The PDK used here is IHP SG13G2 with a modified .lib file: the timing, capacitance and power values were changed, while the .lef, .gds and wire RC files are unchanged. All results below are for the modified .lib, and differ from what the original PDK gives.

===== config.mk =====
export PLATFORM = ihp-sg13g2
export DESIGN_NAME = sram_array_ctrl_flat
export DESIGN_NICKNAME = d
export VERILOG_FILES = /design/src/rtl/sram_array_ctrl_pkg.sv /design/src/rtl/sram_array_ctrl_if.sv /design/src/rtl/sram_resp_fifo.sv /design/src/rtl/sram_array_ctrl.sv /design/src/flat_wrapper.sv
export SDC_FILE = /design/constraint.sdc
export NUM_CORES = 1
export LEC_CHECK = 0
export BUFFER_PORTS_ARGS = -buffer_cell sg13g2_buf_2
export CAP_MARGIN = 30
export CORE_UTILIZATION = 40
export DETAILED_ROUTE_END_ITERATION = 12
export LIB_FILES = /design/modified/sg13g2_stdcell_typ_1p20V_25C.lib
export PLACE_DENSITY = 0.74
export SLEW_MARGIN = 10
export SYNTH_ARGS = -nofsm -noshare
export SYNTH_HDL_FRONTEND = slang
export SYNTH_SLANG_ARGS = --single-unit

===== constraint.sdc =====
create_clock -name i_clock -period 1.1 [get_ports i_clock]
set_input_delay 0.055 -clock i_clock [delete_from_list [all_inputs] [get_ports i_clock]]
set_output_delay 0.055 -clock i_clock [all_outputs]
set_load 0.02 [all_outputs]

===== src/rtl/sram_array_ctrl_pkg.sv =====
// Shared constants and FSM state type for the SRAM array controller.
// Default geometry matches a 512 x 77 single-port-pair SRAM macro.
package sram_array_ctrl_pkg;

  localparam int DEPTH_DEF = 512;
  localparam int WIDTH_DEF = 77;
  localparam int AW_DEF    = 9;

  typedef enum logic {
    INIT = 1'b0,
    RUN  = 1'b1
  } state_t;

endpackage


===== src/rtl/sram_array_ctrl_if.sv =====
// Read request, read response and write handshakes of the SRAM array controller.
// The controller takes the slave side; the client takes the master side.
interface sram_array_ctrl_if
  import sram_array_ctrl_pkg::*;
#(
  parameter int AW    = AW_DEF,
  parameter int WIDTH = WIDTH_DEF
);

  logic             req_valid;
  logic             req_ready;
  logic [AW-1:0]    req_addr;

  logic             resp_valid;
  logic             resp_ready;
  logic [WIDTH-1:0] resp_data;

  logic             wr_valid;
  logic             wr_ready;
  logic [AW-1:0]    wr_addr;
  logic [WIDTH-1:0] wr_data;

  modport slave (
    input  req_valid, req_addr, resp_ready, wr_valid, wr_addr, wr_data,
    output req_ready, resp_valid, resp_data, wr_ready
  );

  modport master (
    output req_valid, req_addr, resp_ready, wr_valid, wr_addr, wr_data,
    input  req_ready, resp_valid, resp_data, wr_ready
  );

endinterface


===== src/rtl/sram_resp_fifo.sv =====
// Two-entry response buffer; head entry is presented on o_data while o_valid.
// A push into a full buffer is only taken when the head pops in the same cycle.
module sram_resp_fifo
  import sram_array_ctrl_pkg::*;
#(
  parameter int WIDTH = WIDTH_DEF
) (
  input  logic             i_clock,
  input  logic             i_reset_n,
  input  logic             i_push,
  input  logic [WIDTH-1:0] i_push_data,
  input  logic             i_pop,
  output logic             o_valid,
  output logic [WIDTH-1:0] o_data,
  output logic [1:0]       o_count
);

  logic [WIDTH-1:0] r_mem [2];
  logic             r_rd_ptr;
  logic             r_wr_ptr;
  logic [1:0]       r_count;

  logic w_pop;
  logic w_push;

  assign w_pop  = i_pop & (r_count != 2'd0);
  assign w_push = i_push & ((r_count != 2'd2) | w_pop);

  always_ff @(posedge i_clock) begin
    if (w_push) begin
      r_mem[r_wr_ptr] <= i_push_data;
    end
  end

  always_ff @(posedge i_clock or negedge i_reset_n) begin
    if (!i_reset_n) begin
      r_rd_ptr <= 1'b0;
      r_wr_ptr <= 1'b0;
      r_count  <= 2'd0;
    end else begin
      if (w_push) begin
        r_wr_ptr <= ~r_wr_ptr;
      end
      if (w_pop) begin
        r_rd_ptr <= ~r_rd_ptr;
      end
      if (w_push && !w_pop) begin
        r_count <= r_count + 2'd1;
      end else if (w_pop && !w_push) begin
        r_count <= r_count - 2'd1;
      end
    end
  end

  assign o_valid = (r_count != 2'd0);
  assign o_data  = r_mem[r_rd_ptr];
  assign o_count = r_count;

endmodule


===== src/rtl/sram_array_ctrl.sv =====
// SRAM array controller: zero-fill sweep after reset, then write pass-through
// and credit-limited reads with a two-entry response buffer.
module sram_array_ctrl
  import sram_array_ctrl_pkg::*;
#(
  parameter int DEPTH = DEPTH_DEF,
  parameter int WIDTH = WIDTH_DEF,
  parameter int AW    = AW_DEF
) (
  input  logic             i_clock,
  input  logic             i_reset_n,
  sram_array_ctrl_if.slave bus,
  output logic             o_init_done,
  output logic             o_sram_r_en,
  output logic [AW-1:0]    o_sram_r_addr,
  input  logic [WIDTH-1:0] i_sram_r_data,
  output logic             o_sram_w_en,
  output logic [AW-1:0]    o_sram_w_addr,
  output logic [WIDTH-1:0] o_sram_w_data,
  output logic             o_sram_w_mask
);

  localparam logic [AW-1:0] LAST_ADDR = AW'(DEPTH - 1);

  state_t        r_state;
  logic [AW-1:0] r_clr_cnt;
  logic          r_init_done;
  logic          r_inflight;

  logic          w_run;
  logic          w_accept;
  logic          w_pop;
  logic          w_fifo_valid;
  logic [1:0]    w_fifo_count;
  logic [2:0]    w_used;
  logic          w_req_ready;

  assign w_run = (r_state == RUN);
  assign w_pop = w_fifo_valid & bus.resp_ready;

  // A head leaving this cycle frees its slot in time for the data of a
  // request accepted now, which keeps full throughput with resp_ready high.
  assign w_used      = 3'(r_inflight) + {1'b0, w_fifo_count} - 3'(w_pop);
  assign w_req_ready = w_run & (w_used < 3'd2);
  assign w_accept    = bus.req_valid & w_req_ready;

  assign bus.req_ready = w_req_ready;
  assign bus.wr_ready  = w_run;

  assign o_sram_r_en   = w_accept;
  assign o_sram_r_addr = bus.req_addr;

  // The sweep write is held off while reset is asserted.
  assign o_sram_w_en   = w_run ? bus.wr_valid : i_reset_n;
  assign o_sram_w_addr = w_run ? bus.wr_addr  : r_clr_cnt;
  assign o_sram_w_data = w_run ? bus.wr_data  : '0;
  assign o_sram_w_mask = 1'b1;

  assign o_init_done = r_init_done;

  always_ff @(posedge i_clock or negedge i_reset_n) begin
    if (!i_reset_n) begin
      r_state     <= INIT;
      r_clr_cnt   <= '0;
      r_init_done <= 1'b0;
      r_inflight  <= 1'b0;
    end else begin
      r_inflight <= w_accept;
      if (r_state == INIT) begin
        r_clr_cnt <= r_clr_cnt + AW'(1);
        if (r_clr_cnt == LAST_ADDR) begin
          r_state     <= RUN;
          r_init_done <= 1'b1;
          r_clr_cnt   <= '0;
        end
      end
    end
  end

  sram_resp_fifo #(
    .WIDTH (WIDTH)
  ) u_resp_fifo (
    .i_clock     (i_clock),
    .i_reset_n   (i_reset_n),
    .i_push      (r_inflight),
    .i_push_data (i_sram_r_data),
    .i_pop       (w_pop),
    .o_valid     (w_fifo_valid),
    .o_data      (bus.resp_data),
    .o_count     (w_fifo_count)
  );

  assign bus.resp_valid = w_fifo_valid;

endmodule


===== src/flat_wrapper.sv =====
// flat-port wrapper written by rule: the top's interface ports become plain ports
module sram_array_ctrl_flat import sram_array_ctrl_pkg::*;
#(
  parameter int DEPTH = DEPTH_DEF,
  parameter int WIDTH = WIDTH_DEF,
  parameter int AW    = AW_DEF
)
  (i_clock, i_reset_n, o_init_done, o_sram_r_en, o_sram_r_addr, i_sram_r_data, o_sram_w_en, o_sram_w_addr, o_sram_w_data, o_sram_w_mask, bus_req_valid, bus_req_addr, bus_resp_ready, bus_wr_valid, bus_wr_addr, bus_wr_data, bus_req_ready, bus_resp_valid, bus_resp_data, bus_wr_ready);
  sram_array_ctrl_if #(.AW(AW), .WIDTH(WIDTH)) bus_i ();
  input  logic i_clock;
  input  logic i_reset_n;
  output logic o_init_done;
  output logic o_sram_r_en;
  output logic [AW-1:0] o_sram_r_addr;
  input  logic [WIDTH-1:0] i_sram_r_data;
  output logic o_sram_w_en;
  output logic [AW-1:0] o_sram_w_addr;
  output logic [WIDTH-1:0] o_sram_w_data;
  output logic o_sram_w_mask;
  input wire logic [$bits(bus_i.req_valid)-1:0] bus_req_valid;
  input wire logic [$bits(bus_i.req_addr)-1:0] bus_req_addr;
  input wire logic [$bits(bus_i.resp_ready)-1:0] bus_resp_ready;
  input wire logic [$bits(bus_i.wr_valid)-1:0] bus_wr_valid;
  input wire logic [$bits(bus_i.wr_addr)-1:0] bus_wr_addr;
  input wire logic [$bits(bus_i.wr_data)-1:0] bus_wr_data;
  output wire logic [$bits(bus_i.req_ready)-1:0] bus_req_ready;
  output wire logic [$bits(bus_i.resp_valid)-1:0] bus_resp_valid;
  output wire logic [$bits(bus_i.resp_data)-1:0] bus_resp_data;
  output wire logic [$bits(bus_i.wr_ready)-1:0] bus_wr_ready;
  assign bus_i.req_valid = bus_req_valid;
  assign bus_i.req_addr = bus_req_addr;
  assign bus_i.resp_ready = bus_resp_ready;
  assign bus_i.wr_valid = bus_wr_valid;
  assign bus_i.wr_addr = bus_wr_addr;
  assign bus_i.wr_data = bus_wr_data;
  assign bus_req_ready = bus_i.req_ready;
  assign bus_resp_valid = bus_i.resp_valid;
  assign bus_resp_data = bus_i.resp_data;
  assign bus_wr_ready = bus_i.wr_ready;
  sram_array_ctrl #(.DEPTH(DEPTH), .WIDTH(WIDTH), .AW(AW)) u_core (.i_clock(i_clock), .i_reset_n(i_reset_n), .bus(bus_i), .o_init_done(o_init_done), .o_sram_r_en(o_sram_r_en), .o_sram_r_addr(o_sram_r_addr), .i_sram_r_data(i_sram_r_data), .o_sram_w_en(o_sram_w_en), .o_sram_w_addr(o_sram_w_addr), .o_sram_w_data(o_sram_w_data), .o_sram_w_mask(o_sram_w_mask));
endmodule

===== ihp-sg13g2_excerpts/config.mk =====
# Excerpt of ihp-sg13g2/config.mk
# A value set with ?= is a default, which the design's own settings replace.
export DONT_USE_CELLS += \
sg13g2_lgcp_1 \
sg13g2_sighold \
sg13g2_slgcp_1 \
sg13g2_dfrbp_2
export IO_PLACER_V ?= Metal2
export IO_PLACER_H ?= Metal3
export MIN_ROUTING_LAYER    ?= Metal2
export MAX_ROUTING_LAYER    ?= Metal5

===== ihp-sg13g2_excerpts/tech.lef =====
# Excerpt of ihp-sg13g2/lef/sg13g2_tech.lef
LAYER Metal2
  TYPE ROUTING ;
  DIRECTION VERTICAL ;
  PITCH 0.48 ;
  WIDTH 0.20 ;
END Metal2
LAYER Metal3
  TYPE ROUTING ;
  DIRECTION HORIZONTAL ;
  PITCH 0.42 ;
  WIDTH 0.20 ;
END Metal3
LAYER Metal4
  TYPE ROUTING ;
  DIRECTION VERTICAL ;
  PITCH 0.48 ;
  WIDTH 0.20 ;
END Metal4
LAYER Metal5
  TYPE ROUTING ;
  DIRECTION HORIZONTAL ;
  PITCH 0.42 ;
  WIDTH 0.20 ;
END Metal5
# Excerpt of ihp-sg13g2/lef/sg13g2_stdcell.lef
SITE CoreSite
  CLASS CORE ;
  SIZE 0.48 BY 3.78 ;
END CoreSite

===== ihp-sg13g2_excerpts/setRC.tcl =====
# Excerpt of ihp-sg13g2/setRC.tcl
# Resistance in kohm and capacitance in pF, per um of wire. Final timing uses extracted values instead.
set_layer_rc -layer Metal2 -resistance 2.53519E-03 -capacitance 1.69121E-04
set_layer_rc -layer Metal3 -resistance 1.54329E-03 -capacitance 1.82832E-04
set_layer_rc -layer Metal4 -resistance 6.31424E-04 -capacitance 1.66454E-04
set_layer_rc -layer Metal5 -resistance 6.84051E-04 -capacitance 8.57431E-05
set_wire_rc -signal -resistance 2.07259E-03 -capacitance 1.73072E-04
set_wire_rc -clock -resistance 2.48603E-03 -capacitance 1.44812E-04

===== ihp-sg13g2_excerpts/modified/cells.lib =====
/* Modified .lib (not the original IHP SG13G2 values) */
/* An excerpt, not the whole library; the values are the modified ones that the flow read. Cells:
   for some kinds of gate, the type with the most instances after synthesis (run 1). It also covers
   part of the worst setup path after layout (run 1). Some of that path's arcs have their delay
   table, with only the index points near the path's slews and loads. Of an arc's conditions, only
   those that set its delay on the path are kept. The other tables are samples, cut to their first
   index points. Everything else is left out. */
/* /design/modified/sg13g2_stdcell_typ_1p20V_25C.lib (modified) */
library (sg13g2_stdcell_typ_1p20V_25C) {
  delay_model : table_lookup;
  capacitive_load_unit (1,pf);
  leakage_power_unit : "1pW";
  time_unit : "1ns";
  voltage_unit : "1V";
  nom_voltage : 1.2;
  power_lut_template (POWER_7x7ds1) {
    variable_1 : input_transition_time;
    variable_2 : total_output_net_capacitance;
  }
  lu_table_template (TIMING_DELAY_7x7ds1) {
    variable_1 : input_net_transition;
    variable_2 : total_output_net_capacitance;
  }
  power_lut_template (passive_POWER_7x1ds1) {
    variable_1 : input_transition_time;
  }
  cell (sg13g2_a21o_1) {
    area : 12.7008;
    cell_leakage_power : 177.292;
    pin (X) {
      direction : "output";
      function : "((A1*A2)+B1)";
      timing () {
        related_pin : "A1";
        timing_sense : positive_unate;
        timing_type : combinational;
        cell_rise (TIMING_DELAY_7x7ds1) {
          index_1 ("0.0186, 0.0966");
          index_2 ("0.001, 0.0234, 0.039");
          values ( \
            "0.0839994, 0.157518, 0.203292", \
            "0.121309, 0.194957, 0.240709" \
          );
        }
      }
    }
    pin (A1) {
      direction : "input";
      capacitance : 0.00274476;
    }
    pin (A2) {
      direction : "input";
      capacitance : 0.00283541;
    }
    pin (B1) {
      direction : "input";
      capacitance : 0.00265795;
    }
  }
  cell (sg13g2_and2_1) {
    area : 9.072;
    cell_leakage_power : 133.482;
    pin (X) {
      direction : "output";
      function : "(A*B)";
      timing () {
        related_pin : "A";
        timing_sense : positive_unate;
        timing_type : combinational;
        cell_rise (TIMING_DELAY_7x7ds1) {
          index_1 ("0.0186, 0.0966, 0.174");
          index_2 ("0.001, 0.0234");
          values ( \
            "0.0609937, 0.124275", \
            "0.0906082, 0.154785", \
            "0.110042, 0.174979" \
          );
        }
      }
      internal_power () {
        related_pin : "B";
        rise_power (POWER_7x7ds1) {
          index_1 ("0.0186, 0.0966");
          index_2 ("0.001, 0.0234, 0.039");
          values ( \
            "0.00818467, 0.00860622, 0.00860868", \
            "0.00792645, 0.00830381, 0.00840471" \
          );
        }
      }
    }
    pin (A) {
      direction : "input";
      capacitance : 0.00282224;
    }
    pin (B) {
      direction : "input";
      capacitance : 0.00281509;
    }
  }
  cell (sg13g2_buf_1) {
    area : 7.2576;
    cell_leakage_power : 63.9839;
    pin (X) {
      direction : "output";
      function : "A";
      timing () {
        related_pin : "A";
        timing_sense : positive_unate;
        timing_type : combinational;
        cell_rise (TIMING_DELAY_7x7ds1) {
          index_1 ("0.0186, 0.0966, 0.174");
          index_2 ("0.0234, 0.039, 0.0648");
          values ( \
            "0.0864863, 0.119168, 0.173114", \
            "0.111921, 0.144656, 0.198517", \
            "0.128084, 0.160757, 0.214709" \
          );
        }
      }
    }
    pin (A) {
      direction : "input";
      capacitance : 0.00183335;
    }
  }
  cell (sg13g2_buf_2) {
    area : 9.072;
    pin (X) {
      direction : "output";
      function : "A";
      timing () {
        related_pin : "A";
        timing_sense : positive_unate;
        timing_type : combinational;
        cell_rise (TIMING_DELAY_7x7ds1) {
          index_1 ("0.0186, 0.0966, 0.174");
          index_2 ("0.001, 0.0468");
          values ( \
            "0.0420512, 0.0946515", \
            "0.0701313, 0.123542", \
            "0.0882998, 0.142822" \
          );
        }
        cell_fall (TIMING_DELAY_7x7ds1) {
          index_1 ("0.0186, 0.0966, 0.174");
          index_2 ("0.001, 0.0468, 0.078");
          values ( \
            "0.0457858, 0.091926, 0.11828", \
            "0.0729965, 0.120112, 0.146529", \
            "0.0908865, 0.13943, 0.165962" \
          );
        }
      }
    }
    pin (A) {
      direction : "input";
      capacitance : 0.0021216;
    }
  }
  cell (sg13g2_dfrbpq_1) {
    area : 48.9888;
    cell_leakage_power : 316.52;
    pin (Q) {
      direction : "output";
      function : "IQ";
    }
    pin (CLK) {
      direction : "input";
      capacitance : 0.00224344;
      internal_power () {
        rise_power (passive_POWER_7x1ds1) {
          index_1 ("0.0186, 0.0966");
          values ( \
            "0.0107154, 0.0103407" \
          );
        }
      }
    }
    pin (D) {
      direction : "input";
      capacitance : 0.00114989;
    }
    pin (RESET_B) {
      direction : "input";
      capacitance : 0.00412019;
    }
    ff (IQ,IQN) {
      clear : "RESET_B'";
      clocked_on : "CLK";
      next_state : "D";
    }
  }
  cell (sg13g2_dfrbpq_2) {
    area : 50.8032;
    pin (Q) {
      direction : "output";
      function : "IQ";
      timing () {
        related_pin : "CLK";
        timing_sense : non_unate;
        timing_type : rising_edge;
        cell_rise (TIMING_DELAY_7x7ds1) {
          index_1 ("0.0186, 0.0966");
          index_2 ("0.001, 0.0468");
          values ( \
            "0.159105, 0.227283", \
            "0.194777, 0.262946" \
          );
        }
      }
    }
    pin (CLK) {
      direction : "input";
      capacitance : 0.00225104;
    }
    pin (D) {
      direction : "input";
      capacitance : 0.00115286;
    }
    pin (RESET_B) {
      direction : "input";
      capacitance : 0.00415588;
    }
    ff (IQ,IQN) {
      clear : "RESET_B'";
      clocked_on : "CLK";
      next_state : "D";
    }
  }
  cell (sg13g2_inv_1) {
    area : 5.4432;
    cell_leakage_power : 74.9738;
    pin (Y) {
      direction : "output";
      function : "!(A)";
      timing () {
        related_pin : "A";
        timing_sense : negative_unate;
        timing_type : combinational;
        cell_rise (TIMING_DELAY_7x7ds1) {
          index_1 ("0.0186, 0.0966, 0.174");
          index_2 ("0.001, 0.0234, 0.039");
          values ( \
            "0.0250889, 0.103574, 0.156327", \
            "0.0485967, 0.155402, 0.210257", \
            "0.0603403, 0.196457, 0.257709" \
          );
        }
      }
    }
    pin (A) {
      direction : "input";
      capacitance : 0.00260938;
    }
  }
  cell (sg13g2_mux2_1) {
    area : 18.144;
    cell_leakage_power : 238.949;
    pin (X) {
      direction : "output";
      function : "(!S*A0)+(S*A1)";
      timing () {
        related_pin : "S";
        timing_sense : negative_unate;
        timing_type : combinational;
        when : "(A0 * !A1)";
        cell_fall (TIMING_DELAY_7x7ds1) {
          index_1 ("0.0966, 0.174");
          index_2 ("0.001, 0.0234");
          values ( \
            "0.132434, 0.183258", \
            "0.148815, 0.199548" \
          );
        }
      }
      internal_power () {
        related_pin : "S";
        rise_power (POWER_7x7ds1) {
          index_1 ("0.0186, 0.0966, 0.174");
          index_2 ("0.001, 0.0234");
          values ( \
            "0.00807833, 0.00841706", \
            "0.00799703, 0.00831859", \
            "0.00796926, 0.00822781" \
          );
        }
      }
    }
    pin (A0) {
      direction : "input";
      capacitance : 0.00314202;
    }
    pin (A1) {
      direction : "input";
      capacitance : 0.00325961;
    }
    pin (S) {
      direction : "input";
      capacitance : 0.00570685;
    }
  }
  cell (sg13g2_nand2_1) {
    area : 7.2576;
    cell_leakage_power : 77.9958;
    pin (Y) {
      direction : "output";
      function : "!(A*B)";
      timing () {
        related_pin : "A";
        timing_sense : negative_unate;
        timing_type : combinational;
        cell_rise (TIMING_DELAY_7x7ds1) {
          index_1 ("0.0186, 0.0966, 0.174");
          index_2 ("0.001, 0.0234, 0.039");
          values ( \
            "0.016357, 0.0625394, 0.0936691", \
            "0.031468, 0.0932494, 0.12549", \
            "0.0390091, 0.117582, 0.153672" \
          );
        }
      }
    }
    pin (A) {
      direction : "input";
      capacitance : 0.00230874;
    }
    pin (B) {
      direction : "input";
      capacitance : 0.0023825;
    }
  }
  cell (sg13g2_nor3_1) {
    area : 9.072;
    cell_leakage_power : 96.0349;
    pin (Y) {
      direction : "output";
      function : "!(A+B+C)";
      timing () {
        related_pin : "A";
        timing_sense : negative_unate;
        timing_type : combinational;
        cell_rise (TIMING_DELAY_7x7ds1) {
          index_1 ("0.0186, 0.0966, 0.174");
          index_2 ("0.001, 0.0234");
          values ( \
            "0.100564, 0.361039", \
            "0.134065, 0.396909", \
            "0.154411, 0.425335" \
          );
        }
      }
    }
    pin (A) {
      direction : "input";
      capacitance : 0.00264966;
    }
    pin (B) {
      direction : "input";
      capacitance : 0.00265959;
    }
    pin (C) {
      direction : "input";
      capacitance : 0.00255091;
    }
  }
  cell (sg13g2_o21ai_1) {
    area : 9.072;
    cell_leakage_power : 150.702;
    pin (Y) {
      direction : "output";
      function : "!((A1+A2)*B1)";
      timing () {
        related_pin : "A1";
        timing_sense : negative_unate;
        timing_type : combinational;
        cell_rise (TIMING_DELAY_7x7ds1) {
          index_1 ("0.0186, 0.0966, 0.174");
          index_2 ("0.001, 0.0234, 0.039");
          values ( \
            "0.05481, 0.183374, 0.271407", \
            "0.0781856, 0.209946, 0.298211", \
            "0.0933849, 0.232687, 0.321275" \
          );
        }
      }
    }
    pin (A1) {
      direction : "input";
      capacitance : 0.00387728;
    }
    pin (A2) {
      direction : "input";
      capacitance : 0.00384169;
    }
    pin (B1) {
      direction : "input";
      capacitance : 0.00369107;
    }
  }
  cell (sg13g2_or2_1) {
    area : 9.072;
    cell_leakage_power : 80.4265;
    pin (X) {
      direction : "output";
      function : "(A+B)";
      timing () {
        related_pin : "A";
        timing_sense : positive_unate;
        timing_type : combinational;
        cell_rise (TIMING_DELAY_7x7ds1) {
          index_1 ("0.0186, 0.0966, 0.174");
          index_2 ("0.001, 0.0234, 0.039");
          values ( \
            "0.0620034, 0.134575, 0.182351", \
            "0.102883, 0.176031, 0.223865", \
            "0.129247, 0.20335, 0.25114" \
          );
        }
      }
    }
    pin (A) {
      direction : "input";
      capacitance : 0.00212313;
    }
    pin (B) {
      direction : "input";
      capacitance : 0.00197552;
    }
  }
  cell (sg13g2_tiehi) {
    area : 7.2576;
    cell_leakage_power : 70.8406;
    pin (L_HI) {
      direction : "output";
      function : "1";
    }
  }
  cell (sg13g2_xnor2_1) {
    area : 14.5152;
    cell_leakage_power : 112.965;
    pin (Y) {
      direction : "output";
      function : "!(A^B)";
      timing () {
        related_pin : "A";
        timing_sense : non_unate;
        timing_type : combinational;
        cell_rise (TIMING_DELAY_7x7ds1) {
          index_1 ("0.0186, 0.0966");
          index_2 ("0.001, 0.0234");
          values ( \
            "0.0587478, 0.201328", \
            "0.0884928, 0.23607" \
          );
        }
      }
    }
    pin (A) {
      direction : "input";
      capacitance : 0.00528448;
    }
    pin (B) {
      direction : "input";
      capacitance : 0.00478301;
    }
  }
}

# results with the modified .lib
## Word-level counts from Yosys, hierarchy flattened

Memory sizes are Yosys's and may differ from the RTL's.
Index checks and enable logic that the tools add are counted.

- $add $sub $neg: 5
- Magnitude comparators: 1
- Equal/unequal tests: 2
- Multiplexer cells: 10
- Bitwise gates (word level): 9
- Reduce and logical (&&, ||, !) cells: 7

Operators with widths:

| kind | count |
|---|---|
| 2-to-1 mux 77 bit | 1 |
| 2-to-1 mux 9 bit | 2 |
| adder 9 x 1 -> 9 bit, second input constant | 1 |
| == test 9 bit, second input constant | 1 |
| AND 1 bit | 5 |
| 2-to-1 mux 1 bit | 5 |
| 2-to-1 mux 2 bit | 2 |
| nonzero test 2 bit | 2 |
| adder 1 x 2 -> 3 bit | 1 |
| < comparator 3 x 2 -> 1 bit, second input constant | 1 |
| NOT 1 bit | 3 |
| subtractor 3 x 1 -> 3 bit | 1 |
| adder 2 x 1 -> 2 bit, second input constant | 1 |
| logical AND 1 bit | 2 |
| zero test 1 bit | 2 |
| inequality test 2 bit, second input constant | 1 |
| AND reduction 2 bit | 1 |
| subtractor 2 x 1 -> 2 bit, second input constant | 1 |
| bitwise OR 1 bit | 1 |

- Bits in registers: 16
- RAM bits: 154
- Input port bits: 177
- Word-level logic and storage cells: 42
- Memories kept: 1

Memory list:

| memory | depth | bits a word | read ports | clocked after Yosys merged registers in | wr ports | RTL line | source |
|---|---|---|---|---|---|---|---|
| u_core.u_resp_fifo.r_mem | 2 | 77 | 1 | 0 | 1 | sram_resp_fifo.sv:18 | `logic [WIDTH-1:0] r_mem [2];` |

## Logic depth before layout (Yosys ltp)

Gate-level depths: netlist (run 1).

- Depth in word-level cells: 9
- Gate-level depth with buffers: 7

## Hierarchy

A second synthesis (run 1) with hierarchy kept.

- Cell total of the unflattened synthesis: 977
- Area total of the unflattened synthesis: 18,675.6 um^2

Modules (own cells, without submodules):

| module | times used | cells an instance | area each (um^2) |
|---|---|---|---|
| sram_resp_fifo | 1 | 816 | 16,630.8 |
| sram_array_ctrl | 1 | 161 | 2,044.8 |

## Least setup slack after synthesis (run 1)

No wires, ideal clock.

- Kind: flip-flop to flip-flop
- From: register u_core.r_state, in the netlist u_core.bus.wr_ready
- To: register u_core.r_inflight
- Arrival time: 0.677 ns
- Required time: 0.932 ns
- Setup slack: 0.255 ns
- Stages on the path, launching flop included: 5
- Period minus slack after synthesis: 0.845 ns
- Cell sequence: dfrbpq_1 > buf_4 > buf_1 > nand2_1 > a21oi_1

- Word-level cells in the longest chain between the ends: 2

Ends and longest elaborated chain:

| what | RTL line | source |
|---|---|---|
| start, declared | sram_array_ctrl.sv:25 | `state_t r_state;` |
| start signal, assigned | sram_array_ctrl.sv:63 | `r_state <= INIT;` |
| start signal, assigned | sram_array_ctrl.sv:72 | `r_state <= RUN;` |
| AND 1 bit | sram_array_ctrl.sv:44 | `assign w_req_ready = w_run & (w_used < 3'd2);` |
| AND 1 bit | sram_array_ctrl.sv:45 | `assign w_accept = bus.req_valid & w_req_ready;` |
| named net o_sram_r_en | flat_wrapper.sv:13 | `output logic o_sram_r_en;` |
| end signal, assigned | sram_array_ctrl.sv:68 | `r_inflight <= w_accept;` |
| end, declared | sram_array_ctrl.sv:28 | `logic r_inflight;` |

The timed path passes the listed nets, and every way through them passes these cells.
A chain may end at the register's enable or synchronous reset.

## Worst setup path after layout (run 1)

- From: register u_core.u_resp_fifo.r_rd_ptr
- To: output port bus_resp_data[20]

- Word-level cells in the longest chain between the ends: 1

Ends and longest elaborated chain:

| what | RTL line | source |
|---|---|---|
| start, declared | sram_resp_fifo.sv:19 | `logic r_rd_ptr;` |
| start signal, assigned | sram_resp_fifo.sv:45 | `r_rd_ptr <= ~r_rd_ptr;` |
| memory (2 x 77 bit) | n/a |  |
| end, declared | flat_wrapper.sv:28 | `output wire logic [$bits(bus_i.resp_data)-1:0] bus_resp_data;` |

Every way passes these cells.

## Use of the excerpt's cells after synthesis (run 1)

Cells by type:

| cell type | count | area of all instances (um^2) |
|---|---|---|
| mux2_1 | 239 | 4,336.4 |
| dfrbpq_1 | 170 | 8,328.1 |
| and2_1 | 80 | 725.8 |
| buf_1 | 28 | 203.2 |
| xnor2_1 | 8 | 116.1 |
| o21ai_1 | 6 | 54.4 |
| a21o_1 | 5 | 63.5 |
| buf_2 | 5 | 45.4 |
| nand2_1 | 5 | 36.3 |
| inv_1 | 5 | 27.2 |
| nor3_1 | 3 | 27.2 |
| or2_1 | 1 | 9.1 |
| tiehi | 1 | 7.3 |
| types not in the excerpt (14) | 42 | 874.5 |
| total | 598 | 14,854.5 |

## Cell delays on the worst setup path of the routed design (run 1)

Loads are pin plus wire capacitance. Wire resistance can move a delay away from a plain table lookup.

- Kind: flip-flop to output port
- Launch clock arrival: 0.2382 ns

Arc by arc:

| cell type | arc | edge in and out | wire delay to the input (ns) | input transition (ns) | fanout | load capacitance (pF) | cell delay (ns) |
|---|---|---|---|---|---|---|---|
| dfrbpq_2 | CLK to Q | rise to rise | 0.0000 | 0.0175 | 6 | 0.0349 | 0.2085 |
| buf_2 | A to X | rise to rise | 0.0003 | 0.0773 | 6 | 0.0363 | 0.1037 |
| buf_1 | A to X | rise to rise | 0.0002 | 0.0628 | 6 | 0.0465 | 0.1490 |
| mux2_1 | S to X | rise to fall | 0.0004 | 0.1458 | 1 | 0.0112 | 0.1658 |
| buf_2 | A to X | fall to fall | 0.0003 | 0.0443 | 1 | 0.0247 | 0.0786 |

- Arrival time: 0.9453 ns
- Required time: 1.0450 ns
- Setup slack: 0.0997 ns

# results with the modified .lib
==> out/results.ini, run 1 <==
[die]
rows=50
die_w_microns=228
fp.dieArea_sq_um=51800
io_pins=356
coreArea_sq_um=36300
tapCellCount=0
start_util_pct=40.9
dieHeight_microns=228

[power_and_ir_drop]
p_sw_share_pct=12.6
internal_power_uw=14100
clkPwrFrac_pct=44.1
p_sw_uw=2020
p_per_area_nw_per_um2=747
p_leak_uw=1.19
seqPwrFrac_pct=50.6
ir_drop_mv=13.0
power_frac_comb_pct=5.3

[sta]
fin_ws_ns=0.0997
worst_slew_pin_slew_ns=0.210
slew_violations=0
finalSetupViolations=0
final.period_utilization_pct=90.9
drv_fanout=1
whs_ns=0.0190
min_period_ns=1.00
rsz0062_at_grt=no
skew_ns=0.00605
clock.fmax_mhz=1000
hold_viol=0
max_slew_margin_pct=91.6
tns_ns=0

[setup_path]
max_stage_delay_ns=0.21
crit_top_cell=buf_2
endpoint_kind=primary output
critPathSlowestCell=dfrbpq_2
crit_path_start_kind=flip-flop
worstPathArrival_ns=0.95
worstPathCellList=buf_2 > buf_1 > mux2_1 > buf_2
worstPathRequired_ns=1.04
worstPathMaxFanout=6
critical_path_class=reg -> out

[global_routing]
grt_pass1_vias=7001
grt_pass1_wl_microns=51000
antenna_found_initial=0
grt_max_degree=17
globalRouteTotalUtil_pct=8.68
grt-ovfl-total=0

[logic_synthesis]
yosys_warnings=1
syn_inst=598
ys_seq_area_share_pct=56.1
synthFlopType=dfrbpq_1
synth_area_leaders=dfrbpq_1 (56%), mux2_1 (29%), and2_1 (4.9%)
synth_cell_types=27
syn-mean-instance-area_sq_um=24.8
synth_top_cell_area_share_pct=56.1
synth_area_sq_um=14900
synth_area_leader_cell=dfrbpq_1
synth-seq-cells=170

[drt]
viasPerCell=4.94
drc=0
via_count=6113
drt_pass1_iterations=4
ant_nets=0
drtIter0Drc=285
post_drt_wl_per_cell_microns=27.5
wl_microns=34000

[cells_and_area]
drive_gt1_share_pct=34.3
nets=1407
final_cell_mix=buf_2 (369), mux2_1 (239), dfrbpq_1 (168)
final_area_sq_um=21600
fillers=1791
n_antenna_cell=0
layout_commonest_cell=buf_2
areaGrowthSynthToFinish_pct=45.1
multiInputGateArea_sq_um=5610
register_area_sq_um=8330

[clock_network]
cts_tree=done
path_clk_slew_ns=0.02
numCtsBuffers=49
h-tree-depth=5
clock_sinks=170
clk_path_buf_depth=3
root_buffer=buf_8
clk_latency_ns=0.24

[placement]
post-place-ws_ns=0.0693
place_hpwl_microns=27200
finalWeightedCongestion=0.646
placed_area_sq_um=18600
io_buffer_count=336

[run]
drv_cap=0

[status]
violations=max-fanout violations
status=finished with violations

[worst_hold_path]
min_path_type=in -> reg

[Yosys cell counts (3+ instances only)]
| cell type | number |
|---|---|
| dfrbpq_1 | 170 |
| nor3_1 | 3 |
| and2_1 | 80 |
| o21ai_1 | 6 |
| mux2_1 | 239 |
| buf_16 | 8 |
| nand2_1 | 5 |
| xnor2_1 | 8 |
| buf_4 | 3 |
| inv_1 | 5 |
| xor2_1 | 3 |
| buf_8 | 10 |
| a21o_1 | 5 |
| buf_1 | 28 |
| buf_2 | 5 |
| nand2b_1 | 4 |
[power groups by stage]
stage / logic (uW) / registers (uW) / clock network [uW]
after detailed placement: 635 / 8190 / 0
final: 855 / 8140 / 7110
after CTS: 842 / 8140 / 7190
after global placement: 634 / 8190 / 0
after global routing: 912 / 8140 / 7470
after floorplan: 323 / 8180 / 0
[area by class of cell]
class	instances	share of cell area [%]
clock buffer	59	7.40
inverter	5	0.126
multi-input combinational	368	26.0
sequential	170	38.7
timing repair buffer	481	22.6
tie	155	5.22
[metal layers]
metal   up-vias  GRT usage (%)  wire [microns]
Metal5        -              0               0
Metal4        0          0.245             547
Metal3       66           14.7           16200
Metal2     2742           20.3           17300
Metal1     3305              -               -
[registers in the layout (all words and copies together) (netlist names)]
register                     count
u_core.bus.wr_ready              1
u_core.o_init_done               1
u_core.r_clr_cnt                 9
u_core.r_inflight                1
u_core.u_resp_fifo.o_count       2
u_core.u_resp_fifo.r_mem       154
u_core.u_resp_fifo.r_rd_ptr      1
u_core.u_resp_fifo.r_wr_ptr      1
[logic make-up after synthesis]
family	count (synthesis)	synth area share [%]
AO/OA/AOI/OAI	13	0.916
flip-flops	170	56.1
XOR/XNOR	11	1.07
multiplexers	239	29.2
buffers and inverters	59	6.18
AND/OR/NAND/NOR	105	6.52
other	1	0.0489
[final timing paths]
path | startpoint | to | slack (ns) | depth (start not counted)
max in group asynchronous | i_reset_n | u_core.r_clr_cnt[4] | 0.64 | 3
min in group asynchronous | i_reset_n | u_core.bus.wr_ready | 0.25 | 2
hold / removal | bus_req_valid | u_core.r_inflight | 0.02 | 3
setup reg to reg | u_core.u_resp_fifo.o_count[0] | u_core.u_resp_fifo.r_mem[1][20] | 0.1 | 6
setup / recovery | u_core.u_resp_fifo.r_rd_ptr | bus_resp_data[20] | 0.1 | 4
hold reg to reg | u_core.o_init_done | u_core.o_init_done | 0.27 | 1
[repair_timing]
action,in CTS,in global routing
hold buffers,79,0
gates resized for setup,3,6
setup buffers,0,0
endpoints found under the setup margin,4,15
endpoints found under the hold margin,158,0
[critical path: cells and delay by family (launching register included)]
family                 cells  cell delay (ns)
buffers and inverters      3             0.33
flip-flops                 1             0.21
multiplexers               1             0.17
[per-stage QoR]
stage / instances / util (%) / power [uW]
6_report: 1238 / 59.4 / 16100
5_1_grt: 1238 / 59.4 / 16500
4_1_cts: 1238 / 59.3 / 16200
3_5_place_dp: 1100 / 51.4 / 8830
3_3_place_gp: 1100 / 51.4 / 8830
2_1_floorplan: 752 / - / 8510
Note: power is estimated with default switching activity, not from simulation.
==> run 2: changes to the inputs <==
- CTS_BUF_LIST: default -> sg13g2_buf_4
- SKIP_CTS_REPAIR_TIMING: default -> 1
# results with the modified .lib
==> run 2 against run 1 <==
Effect of this change: the flow still finishes with violations (max-fanout violations); non-clock buffer count grew 7; die area is the same; hold slack gained 0.091 ns; combinational power grew 2%; setup slack gained 0.0014 ns; design area shrank 3.5%; clock power shrank 53%; utilization shrank 2.1 points; global-route usage shrank 0.48 points; critical path type unchanged; critical endpoint is now bus_resp_data[14]; largest cell class unchanged; largest power group unchanged.
==> out/results.ini, run 2 (synthesized netlist as in run 1, its figures left out) <==
[drt]
wl_microns=34100
via_count=6145
drc=0
viasPerCell=4.94
drt_pass1_iterations=4
drtIter0Drc=328
post_drt_wl_per_cell_microns=27.4
ant_nets=0

[setup_path]
endpoint_kind=primary output
worstPathRequired_ns=1.04
crit_path_start_kind=flip-flop
worstPathMaxFanout=8
critical_path_class=reg -> out
worstPathArrival_ns=0.94

[sta]
final.period_utilization_pct=90.8
skew_ns=0.00843
rsz0062_at_grt=no
slew_violations=0
finalSetupViolations=0
drv_fanout=1
worst_slew_pin_slew_ns=0.208
clock.fmax_mhz=1000
max_slew_margin_pct=91.7
min_period_ns=0.999
fin_ws_ns=0.101
hold_viol=0

[die]
start_util_pct=40.9
io_pins=356
fp.dieArea_sq_um=51800
die_w_microns=228
dieHeight_microns=228
tapCellCount=0
rows=50
coreArea_sq_um=36300

[worst_hold_path]
min_path_type=in -> out

[cells_and_area]
nets=1414
drive_gt1_share_pct=33.5
regMostFlops=u_core.u_resp_fifo.r_mem
final_cell_mix=buf_2 (359), mux2_1 (239), dfrbpq_1 (168)
n_antenna_cell=0
areaGrowthSynthToFinish_pct=40.0
layout_commonest_cell=buf_2
largest_reg_flops=154
fillers=1861

[global_routing]
grt_pass1_wl_microns=47800
antenna_found_initial=0
grt_pass1_vias=6561
globalRouteTotalUtil_pct=8.20
grt_max_degree=17
grt-ovfl-total=0

[clock_network]
numCtsBuffers=49
clk_latency_ns=0.27
cts_tree=done
clk_path_buf_depth=3
h-tree-depth=5
root_buffer=buf_4
clock_sinks=170
path_clk_slew_ns=0.03

[power_and_ir_drop]
seqPwrFrac_pct=65.9
clkPwrFrac_pct=27.0
p_per_area_nw_per_um2=592
p_sw_share_pct=13.3
power_uw=12300
ir_drop_mv=7.55
power_frac_comb_pct=7.1
internal_power_uw=10700
p_sw_uw=1640
p_leak_uw=1.23

[placement]
finalWeightedCongestion=0.646
post-place-ws_ns=0.0693
place_hpwl_microns=27200
io_buffer_count=336

[run]
drv_cap=0

[status]
status=finished with violations
violations=max-fanout violations

==> run 2: changes by cell type in the layout (fill, tap and decap cells not counted), sizes merged <==
cell	change
dlygate4sd3	+1
buf	-4
inv	+10
==> run 2: layout make-up <==
| type | instances | area [sq um] | area share [%] |
|---|---|---|---|
| flip-flops and latches | 170 | 8330 | 40.1 |
| repair buffers | 488 | 4940 | 23.8 |
| inverters | 5 | 27.2 | 0.131 |
| clock inverters | 10 | 54.4 | 0.262 |
| clock buffers | 49 | 711 | 3.42 |
| tie cells | 155 | 1120 | 5.41 |
| multi-input cells | 368 | 5610 | 27.0 |
==> run 2: path summary, 6_finish.rpt <==
path / startpoint / to / slack [ns] / depth (start not counted)
min in group asynchronous: i_reset_n / u_core.bus.wr_ready / 0.23 / 2
worst max-delay path: u_core.u_resp_fifo.r_rd_ptr / bus_resp_data[14] / 0.10 / 4
worst min-delay path: bus_req_addr[8] / o_sram_r_addr[8] / 0.11 / 0
max in group asynchronous: i_reset_n / u_core.r_clr_cnt[4] / 0.68 / 3
worst max register to register: u_core.u_resp_fifo.o_count[0] / u_core.u_resp_fifo.r_mem[1][9] / 0.10 / 6
worst min register to register: u_core.o_init_done / u_core.o_init_done / 0.28 / 1
==> run 2: stage by stage <==
step	instances	hold WS (ns)	area, sq um	TNS (ns)	utilization (%)
floorplan	752	0.147	16000	0	-
global placement	1100	0.110	18600	0	51.4
detailed placement	1100	0.110	18600	0	51.4
CTS	1159	-0.0777	19400	-0.623	53.5
global route	1245	0.110	20800	0	57.3
finish	1245	0.110	20800	0	57.3
==> run 2: power by group through the flow <==
| stage | clock (uW) | sequential (uW) | combinational, uW |
|---|---|---|---|
| floorplan | 0 | 8180 | 323 |
| global placement | 0 | 8190 | 634 |
| detailed placement | 0 | 8190 | 635 |
| CTS | 3390 | 8120 | 636 |
| global route | 3680 | 8110 | 930 |
| finish | 3320 | 8120 | 871 |
==> run 2: layer usage <==
metal   global-route usage [%]  share of wire [%]  vias to the layer above  wire length, microns
Metal5                       0                  0                        -                     0
Metal3                    14.3                 48                       88                 16300
Metal4                       0                1.7                        0                   585
Metal2                    18.9                 51                     2738                 17200
Metal1                       -                  -                     3319                     -
==> run 2: worst max-delay path, cell delays in order, from the launching register on <==
cell      delay (ns)
dfrbpq_2        0.18
buf_2           0.07
buf_1           0.18
mux2_1          0.17
buf_2           0.07
